## config.mk

```make
export PLATFORM = asap7
export DESIGN_NAME = downcounter_4_bit
export DESIGN_NICKNAME = d
export VERILOG_FILES = /design/src/rtl/downcounter_4_bit.sv
export SDC_FILE = /design/constraint.sdc
export NUM_CORES = 1
export LEC_CHECK = 0
export ABC_CLOCK_PERIOD_IN_PS = 510
export BUFFER_PORTS_ARGS = -buffer_cell BUFx2_ASAP7_75t_R
export CELL_PAD_IN_SITES_DETAIL_PLACEMENT = 1
export CELL_PAD_IN_SITES_GLOBAL_PLACEMENT = 2
export CORE_AREA = 1 1 5.1 5.3
export CORNER = WC
export CTS_BUF_LIST = BUFx8_ASAP7_75t_R
export CTS_CLUSTER_DIAMETER = 10
export CTS_CLUSTER_SIZE = 25
export DETAILED_ROUTE_END_ITERATION = 10
export DIE_AREA = 0 0 6.1 6.3
export GPL_ROUTABILITY_DRIVEN = 0
export MAX_ROUTING_LAYER = M5
export PLACE_DENSITY_LB_ADDON = 0.12
export SLEW_MARGIN = 20
export SYNTH_ARGS = -nofsm -noshare
export SYNTH_HDL_FRONTEND = slang
export SYNTH_SLANG_ARGS = --single-unit
```

## constraint.sdc

```tcl
# times in ps, capacitances in fF
create_clock -name clk -period 510 [get_ports clk]
set_clock_uncertainty 15 [all_clocks]
set_input_delay 51 -clock clk [delete_from_list [all_inputs] [get_ports clk]]
set_output_delay 51 -clock clk [all_outputs]
set_load 0.5 [all_outputs]
```

## src/rtl/downcounter_4_bit.sv

```systemverilog
// Synchronous 4-bit binary down counter with parallel load, optional auto-reload and
// borrow output for cascading. All state changes on the falling edge of clk.
module downcounter_4_bit (
  input  logic       clk,
  input  logic       clr,
  input  logic       en,
  input  logic       load,
  input  logic       auto_reload,
  input  logic [3:0] d,
  output logic       Q0,
  output logic       Q1,
  output logic       Q2,
  output logic       Q3,
  output logic       Q0_bar,
  output logic       Q1_bar,
  output logic       Q2_bar,
  output logic       Q3_bar,
  output logic       borrow,
  output logic       zero
);

  logic [3:0] count;
  logic [3:0] count_next;
  logic [3:0] toggle;
  logic       at_zero;

  assign at_zero = (count == 4'h0);

  // T flip-flop toggle terms: bit k flips when every lower bit is already 0.
  always_comb begin
    toggle[0] = en;
    toggle[1] = en & ~count[0];
    toggle[2] = en & ~count[0] & ~count[1];
    toggle[3] = en & ~count[0] & ~count[1] & ~count[2];
  end

  // Clear, load and reload override the toggle path; plain toggling from 0 already wraps to 15.
  always_comb begin
    count_next = count ^ toggle;
    if (clr) begin
      count_next = 4'h0;
    end else if (load) begin
      count_next = d;
    end else if (en && at_zero && auto_reload) begin
      count_next = d;
    end
  end

  always_ff @(negedge clk) begin
    count <= count_next;
  end

  always_comb begin
    Q0     = count[0];
    Q1     = count[1];
    Q2     = count[2];
    Q3     = count[3];
    Q0_bar = ~count[0];
    Q1_bar = ~count[1];
    Q2_bar = ~count[2];
    Q3_bar = ~count[3];
    zero   = at_zero;
    borrow = en & at_zero;
  end

endmodule

```

After elaboration in Yosys (flattened, before gate mapping) --
Index checks and enable logic that the tools add are counted.
Storage, ports and cells: input port bits 9, register bits after elaboration 4, output and inout bits 10, logic and storage cells 15
Cells by class: mux-type cells 2, bitwise operators 9, reduce and logical (&&, ||, !) cells 3
Operator list (number):
- two-way mux 4 bit | 2
- AND 1 bit | 4
- zero test 4 bit | 1
- inverter 1 bit | 4
- XOR 4 bit | 1
- logical AND 1 bit | 2

Logic depth before layout (Yosys ltp) --
Gate-level depths: netlist (run 1).
word-level depth 7, depth in mapped cells 5, gate-level depth less buffers 4

==> results.tsv, run 1 <==
stage	metric	value	unit
global_route	grt_max_degree	8	
critical_path	path_cells	AND3x2 -> AND3x1 -> BUFx3	
clocking	insertion_delay	69	ps
critical_path	startpoint	count[3]	
timing	worst_pin_slew	62.6	ps
final_layout	largest_register_ffs	4	
global_route	grt-busiest-layer	M3	
global_route	use_m2	6.95	%
die	die_x	6.10	um
synth	ys_ff_latch	4	
hold_path	hp-class	register to register	
global_route	grtUsageTotal	5.03	%
routing	ant_nets	0	
die	die_area	38.4	um^2
run	cap_violations	0	
critical_path	end_kind	primary output	
routing	vias	373	
hold_path	min_to	count[0]	
hold_path	hold_depth	4	
critical_path	crit_family	simple AND/OR/NAND/NOR gates	
global_route	grtUsagem3	7.49	%
final_layout	nets	75	
synth	synth-xor-area-share	12.4	%
power	finalPower	39.1	uW
routing	via_per_inst	3.97	
global_route	use_m4	3.44	%
routing	wl_per_cell	1.13	um
die	core	16.4	um^2
die	io_pins	19	
critical_path	r2r_end	count[3]	
synth	syn_nets	43	
power	power_density	5240	nW/um^2
synth	synth.area.top_cells	DFFLQNx1 29%, AOI21x1 12%, AND3x1 8.8%	
timing	maxSlewHeadroom	80.4	%
synth	yosys_warnings	1	
die	die_h	6.30	um
final_layout	multi_input_area	2.38	um^2
die	start_util	24.4	%
synth	synth_comb_area_leader	simple AND/OR/NAND/NOR gates	
clocking	clk_pin_slew	15	ps
final_layout	area.sequential	1.17	um^2
critical_path	arrival	517	ps
critical_path	reg2reg_from	count[0]	
critical_path	path_buf_inv	1	
die	rows	15	
critical_path	critPathMaxFanout	3	
routing	postRouteWirelength	106	um
final_layout	num_antenna_cells	0	
synth	synth-simple-area-share	28.8	%
hold_path	hold_start	count[2]	
timing	finalSetupViolCount	10	
synth	synth_cells	34	
timing	finalHoldViolations	0	
run_status	failed_checks	setup timing	
synth	syn-cell-area	4.00	um^2
synth	yosys.area.top_type_share	29.2	%
run_status	run_status	finished with violations	
global_route	grt_overflow	0	
final_layout	utilization	45.4	%
synth	synth_fa_ha_area_share	0	%
synth	synth_compound_area_share	17.9	%
final_layout	fill_cells	137	
clocking	root_buffer	BUFx8	
critical_path	reg2reg_setup_slack	185	ps
timing	slew_violations	0	
routing	firstDrtPassIters	4	
global_route	grt_pass1_wl	171	um
final_layout	top_register	count	
clocking	cts_buffer_depth	2	
critical_path	rr_worst_depth	5	
clocking	cts_buffers	3	
critical_path	cp.required	444	ps
synth	ys_types	16	
power	power_leakage	88.6	nW
final_layout	syn_to_final_growth	86.5	%
synth	avgSynthCellArea	0.118	um^2
final_layout	top_regs	count x4	
critical_path	critPathLaunchType	register	
synth	synth_top_cell_by_area	DFFLQNx1	
critical_path	max_stage_delay	80	ps
routing	drtIter0Drc	1	
routing	drcViolationCount	0	
timing	setup_slack	-73.4	ps
clocking	cts_htree_levels	1	
clocking	cts_sinks	4	
placement	hpwl	96.4	um
critical_path	critical-path-slowest-cell	DFFLQNx1	
synth	yosysSeqAreaShare	29.2	%
final_layout	layout-drive-gt1-share	65.6	%
power	irDropWorstVdd	2.14	mV
global_route	grt_pass1_vias	425	
clocking	cts_hold_buf	0	
timing	rsz0062_at_grt	true	
critical_path	path_class	register to primary output	
clocking	cts_tree	built	
placement	portBuffers	18	
==> cell usage after synthesis, drive strengths merged <==
| cell | n |
|---|---|
| AND4 | 1 |
| OR2 | 3 |
| XOR2 | 1 |
| AO21 | 1 |
| DFFLQN | 4 |
| XNOR2 | 2 |
| AND3 | 4 |
| NAND2 | 3 |
| BUF | 1 |
| AND2 | 1 |
| INV | 7 |
| AO221 | 1 |
| AOI21 | 4 |
| NOR2 | 1 |
==> cells by family after synthesis <==
logic type,count (synthesis)
AO/OA/AOI/OAI,6
XOR/XNOR,3
buffers and inverters,8
flip-flops,4
AND/OR/NAND/NOR,13
==> worst reg2reg max path: cells and delay by family, from the launching register on <==
kind            cells  stage delay, ps
simple gates        1              40
flops               1              95
buf+inv             2              63
compound gates      2              99
==> worst max path at each step <==
stage,endpoint,slack [ps],cells past startpoint
floorplan,borrow,3,2
global placement,borrow,-6,3
detailed placement,count[3],-6,5
CTS,borrow,-77,3
global route,borrow,-80,3
finish,borrow,-73,3
==> area by class of cell <==
type,instances,share of cell area [%]
tap,30,11.7
clock buffer,3,7.05
multi-input combinational,22,31.9
sequential,4,15.7
inverter,7,4.70
timing repair buffer,28,29.0
==> power breakdown <==
part / switching [mW] / leakage, nW / internal [mW] / total [mW]
registers: 0.000456 / 11.3 / 0.00814 / 0.00861
logic: 0.00443 / 67.3 / 0.00723 / 0.0117
clock network: 0.00324 / 9.90 / 0.0155 / 0.0187
total: 0.00812 / 88.6 / 0.0309 / 0.0391
==> per-layer routing <==
layer | up-vias | wire (um)
M6 | 0 | 0
M1 | 166 | -
M5 | 0 | 2
M4 | 7 | 13
M2 | 176 | 38
M3 | 24 | 52
M7 | - | 0
==> layout by cell type (no fill, tap or decap), drive strengths merged <==
cell    netlist  routed
DFFLQN        4       4
NAND2         3       3
AND3          4       4
NOR2          1       1
XNOR2         2       2
AOI21         4       4
AO221         1       1
AO21          1       1
AND4          1       1
OR2           3       3
AND2          1       1
INV           7       7
XOR2          1       1
BUF           1      31
==> metrics by stage <==
stage	setup TNS (ps)	area, um^2	worst slack, ps	instances	hold WS [ps]
after floorplan	0	3.99	3.45	34	105
after global placement	-11.7	6.47	-6.08	87	164
after detailed placement	-11.8	6.47	-6.02	87	164
after CTS	-551	7.36	-76.9	93	164
after global routing	-594	7.45	-79.6	94	169
final	-527	7.45	-73.4	94	161
==> what timing repair did <==
| action | CTS | global route |
|---|---|---|
| endpoints found under the setup margin | 10 | 10 |
| resized for setup | 10 | 1 |
| setup buffers | 3 | 1 |
| pin swaps | 2 | 1 |
No activity file was read; power rests on OpenSTA's default activity.
==> run 2: changes to the inputs <==
--- a/config.mk
+++ b/config.mk
@@ -6,7 +6,7 @@
 export NUM_CORES = 1
 export LEC_CHECK = 0
 export ABC_CLOCK_PERIOD_IN_PS = 510
-export BUFFER_PORTS_ARGS = -buffer_cell BUFx2_ASAP7_75t_R
+export BUFFER_PORTS_ARGS = -buffer_cell BUFx4_ASAP7_75t_R
 export CELL_PAD_IN_SITES_DETAIL_PLACEMENT = 1
 export CELL_PAD_IN_SITES_GLOBAL_PLACEMENT = 2
 export CORE_AREA = 1 1 5.1 5.3
==> results.tsv, run 2 (same netlist as run 1, synthesis figures left out) <==
stage	metric	value	unit
timing	finalHoldViolations	0	
clocking	insertion_delay	70	ps
critical_path	crit_family	simple AND/OR/NAND/NOR gates	
critical_path	path_class	register to primary output	
global_route	grt_max_degree	8	
global_route	grt_pass1_vias	457	
hold_path	hp-class	register to register	
global_route	use_m4	1.83	%
critical_path	end_kind	primary output	
critical_path	critPathMaxFanout	3	
critical_path	arrival	524	ps
clocking	clk_pin_slew	15	ps
timing	worst_pin_slew	55.6	ps
routing	drtIter0Drc	4	
run	cap_violations	0	
die	io_pins	19	
final_layout	num_antenna_cells	0	
routing	drcViolationCount	0	
final_layout	layout-drive-gt1-share	66.2	%
final_layout	syn_to_final_growth	103	%
power	p_seq_share	20.6	%
timing	setup_slack	-79.9	ps
power	power_leakage	105	nW
clocking	cts_buffer_depth	2	
die	die_h	6.30	um
timing	finalSetupViolCount	10	
power	power_density	5120	nW/um^2
power	combPwrFrac	33.9	%
critical_path	rr_worst_depth	8	
run_status	run_status	finished with violations	
timing	maxSlewHeadroom	82.6	%
global_route	grtUsageTotal	5.95	%
final_layout	nets	76	
routing	ant_nets	0	
final_layout	final_common_cell	BUFx4	
critical_path	cp-endpoint	borrow	
global_route	grt_pass1_wl	209	um
die	core	16.4	um^2
placement	hpwl	105	um
power	irDropWorstVdd	1.04	mV
critical_path	path_cells	AND3x2 -> AND3x1 -> BUFx4f	
final_layout	top_register	count	
power	power.internal	32.8	uW
routing	firstDrtPassIters	2	
critical_path	worstSetupPathDepth	3	
critical_path	reg2reg_from	count[2]	
clocking	cts_htree_levels	1	
power	p_sw	8.74	uW
critical_path	max_stage_delay	81	ps
placement	placed_area	7.14	um^2
global_route	grt-busiest-layer	M3	
clocking	root_buffer	BUFx8	
power	clkPwrFrac	45.5	%
die	die_area	38.4	um^2
global_route	grtUsagem3	9.36	%
final_layout	largest_register_ffs	4	
die	start_util	24.4	%
routing	postRouteWirelength	124	um
die	rows	15	
placement	portBuffers	18	
critical_path	critPathLaunchType	register	
critical_path	cp.required	444	ps
run_status	failed_checks	setup timing	
timing	rsz0062_at_grt	true	
clocking	cts_sinks	4	
routing	via_per_inst	4.20	
global_route	grt_overflow	0	
critical_path	startpoint	count[2]	
routing	wl_per_cell	1.31	um
routing	vias	399	
power	p_sw_share	21.0	%
timing	setup-tns-final	-648	ps
global_route	use_m2	8.49	%
critical_path	reg2reg_setup_slack	178	ps
die	die_x	6.10	um
clocking	cts_buffers	3	
critical_path	r2r_end	count[2]	
critical_path	path_buf_inv	1	
final_layout	layout_common_cells	13 x BUFx4, 9 x BUFx2, 4 x INVx1, 4 x AOI21x1, 4 x DFFLQNx1	
final_layout	design_area	8.12	um^2
critical_path	critical-path-slowest-cell	DFFLQNx1	
clocking	cts_tree	built	
final_layout	top_regs	count x4	
timing	slew_violations	0	
run 2: layout make-up:
| type | instances | area (um^2) |
|---|---|---|
| multi-input combinational | 22 | 2.38 |
| clock buffer | 3 | 0.525 |
| inverter | 7 | 0.350 |
| timing repair buffer | 29 | 2.83 |
| sequential | 4 | 1.17 |
| fill | 131 | 8.28 |
| tap | 30 | 0.875 |
run 2: metal layers:
layer | wire (um) | part of all wire (%) | up-vias
M5 | 6 | 4.8 | 0
M1 | - | - | 168
M4 | 7 | 5.6 | 10
M7 | 0 | 0 | -
M6 | 0 | 0 | 0
M3 | 63 | 51 | 22
M2 | 47 | 38 | 199
run 2: worst register-to-register path, stage delays in order, from the launching register on:
cell      delay [ps]
DFFLQNx1          92
BUFx2             38
BUFx3             30
INVx2             14
BUFx2             26
BUFx2             27
XNOR2x1           30
OR2x2             31
AOI21x1           14
run 2: metrics by stage:
step	hold slack, ps	total power, mW	worst slack [ps]	utilization (%)	std cells
after floorplan	105	0.0149	3.45	-	34
after global placement	160	0.0211	-11.5	43.6	89
after detailed placement	162	0.0213	-13.1	43.6	89
after CTS	165	0.0415	-79.4	49.0	95
after global routing	180	0.0430	-83.6	49.5	95
final	170	0.0416	-79.9	49.5	95
run 2: worst min path at each step:
stage | start | to | slack, ps | cells past startpoint
floorplan | en | borrow | 105 | 1
global placement | count[3] | count[2] | 160 | 4
detailed placement | count[1] | count[1] | 162 | 5
CTS | count[2] | count[1] | 165 | 4
global route | count[1] | count[1] | 180 | 5
finish | count[1] | count[1] | 170 | 5
run 2: power by group through the flow:
stage | logic (mW) | clock network (mW) | registers, mW
2_1_floorplan | 0.00600 | 0 | 0.00890
3_3_place_gp | 0.0124 | 0 | 0.00869
3_5_place_dp | 0.0125 | 0 | 0.00872
4_1_cts | 0.0138 | 0.0191 | 0.00856
5_1_grt | 0.0148 | 0.0195 | 0.00863
6_report | 0.0141 | 0.0189 | 0.00858
run 2: repair_timing:
item                       CTS  global route
setup buffers                3             1
pin swaps                    2             2
setup endpoints to repair   10            10
hold buffers                 0             0
gates resized for setup      9             5
==> run 3: changes to the inputs <==
==> constraint.sdc (replaced) <==
# times in ps, capacitances in fF
create_clock -name clk -period 510 [get_ports clk]
set_clock_uncertainty 15 [all_clocks]
set_input_delay 51 -clock clk [delete_from_list [all_inputs] [get_ports clk]]
set_output_delay 51 -clock clk [all_outputs]
set_load 5 [all_outputs]
==> results.tsv, run 3 (same netlist as run 1, synthesis figures left out) <==
stage	metric	value	unit
run_status	run_status	finished with violations	
run_status	failed_checks	setup timing	
routing	ant_nets	0	
die	die_h	6.30	um
placement	portBuffers	18	
clocking	cts_tree	built	
final_layout	layout_common_cells	11 x BUFx4, 7 x BUFx2, 6 x BUFx6f	
final_layout	num_antenna_cells	0	
routing	drcViolationCount	0	
clocking	cts_buffers	3	
final_layout	top_regs	count x4	
global_route	grt_pass1_wl	190	um
clocking	root_buffer	BUFx8	
timing	fin_hold_ws	187	ps
power	power_density	5350	nW/um^2
clocking	insertion_delay	70	ps
timing	worst_pin_slew	53.5	ps
routing	wl_per_cell	1.16	um
timing	finalHoldViolations	0	
timing	finalSetupViolCount	10	
critical_path	path_cells	AND3x4 -> AND3x4 -> BUFx6f	
critical_path	path_class	register to primary output	
power	p_sw_share	26.6	%
die	io_pins	19	
final_layout	layout-drive-gt1-share	73.1	%
routing	firstDrtPassIters	2	
clocking	cts_htree_levels	1	
power	power.internal	35.3	uW
routing	via_per_inst	4.18	
timing	slew_violations	0	
critical_path	path_buf_inv	1	
critical_path	critPathMaxFanout	3	
critical_path	crit_family	flip-flops	
clocking	clk_pin_slew	15	ps
final_layout	top_register	count	
placement	pre_cts_ws	-27.2	ps
power	clkPwrFrac	40.5	%
critical_path	critPathLaunchType	register	
final_layout	final_common_cell	BUFx4	
timing	rsz0062_at_grt	true	
die	core	16.4	um^2
hold_path	hp-class	input port to primary output	
die	rows	15	
global_route	grt_overflow	0	
critical_path	end_kind	primary output	
power	p_seq_share	18.4	%
global_route	grt_max_degree	8	
critical_path	cp.required	444	ps
die	die_x	6.10	um
power	combPwrFrac	41.1	%
placement	hpwl	94.1	um
die	start_util	24.4	%
final_layout	largest_register_ffs	4	
power	irDropWorstVdd	1.36	mV
timing	setup_slack	-99.1	ps
global_route	grt_pass1_vias	462	
power	power_leakage	128	nW
final_layout	syn_to_final_growth	126	%
critical_path	critical-path-slowest-cell	DFFLQNx2	
critical_path	arrival	543	ps
clocking	cts_buffer_depth	2	
die	die_area	38.4	um^2
routing	postRouteWirelength	113	um
final_layout	nets	77	
timing	maxSlewHeadroom	83.3	%
clocking	cts_hold_buf	0	
run	cap_violations	0	
clocking	cts_sinks	4	
routing	drtIter0Drc	4	
routing	vias	405	
power	p_sw	12.9	uW
critical_path	crit_top_cell	AND3x4	
critical_path	max_stage_delay	100	ps
global_route	grtUsageTotal	5.33	%
==> run 3: cell types whose count changed in the layout (fill, tap and decap cells not counted), sizes merged <==
cell	delta
BUF	+1
INV	+1
==> run 3: path summary, 6_finish.rpt <==
check / startpoint / endpoint / slack, ps / cells after the start
worst max-delay path: count[1] / borrow / -99 / 3
worst min-delay path: en / borrow / 187 / 3
worst max register to register: count[0] / count[3] / 157 / 6
worst min register to register: count[3] / count[0] / 187 / 5
==> run 3: final cells by class <==
class / count / area (um^2)
fill: 126 / 7.38
timing repair buffer: 30 / 3.38
multi-input combinational: 22 / 2.60
sequential: 4 / 1.21
tap: 30 / 0.875
clock buffer: 3 / 0.525
inverter: 7 / 0.394
clock inverter: 1 / 0.0437
==> run 3: layer usage <==
metal  wire [um]  up-vias  GRT usage, %
M3            58       23          8.38
M7             0        -             -
M4            11       11          2.52
M2            36      200          7.16
M6             0        0             -
M5             6        0          1.96
M1             -      171             -
==> run 3: worst reg2reg max path, delay by kind of cell, from the launching register on <==
kind,cells,stage delay [ps]
and+or+nand+nor,1,50
buffers and inverters,3,91
DFF,1,98
xor gates and xnor gates,1,54
AOI/OAI and AO/OA,1,47
==> run 3: per-stage QoR <==
step | cells | TNS (ps) | utilization (%) | power, mW | area (um^2)
6_report | 97 | -767 | 55.0 | 0.0483 | 9.03
5_1_grt | 97 | -819 | 55.0 | 0.0500 | 9.03
4_1_cts | 98 | -831 | 56.3 | 0.0491 | 9.23
3_5_place_dp | 89 | -118 | 44.9 | 0.0252 | 7.36
3_3_place_gp | 89 | -99.1 | 44.9 | 0.0251 | 7.36
2_1_floorplan | 34 | -75.6 | - | 0.0189 | 4.21
==> run 3: repair_timing <==
item / in CTS / in global routing
pin swaps: 1 / 1
setup buffers: 5 / 1
resized for setup: 26 / 1
setup endpoints to repair: 10 / 10
==> run 3: power groups by stage <==
stage / combinational [mW] / clock [mW] / sequential (mW)
4_1_cts: 0.0205 / 0.0197 / 0.00888
2_1_floorplan: 0.00864 / 0 / 0.0103
3_5_place_dp: 0.0163 / 0 / 0.00891
5_1_grt: 0.0206 / 0.0205 / 0.00895
6_report: 0.0198 / 0.0196 / 0.00890
3_3_place_gp: 0.0162 / 0 / 0.00888
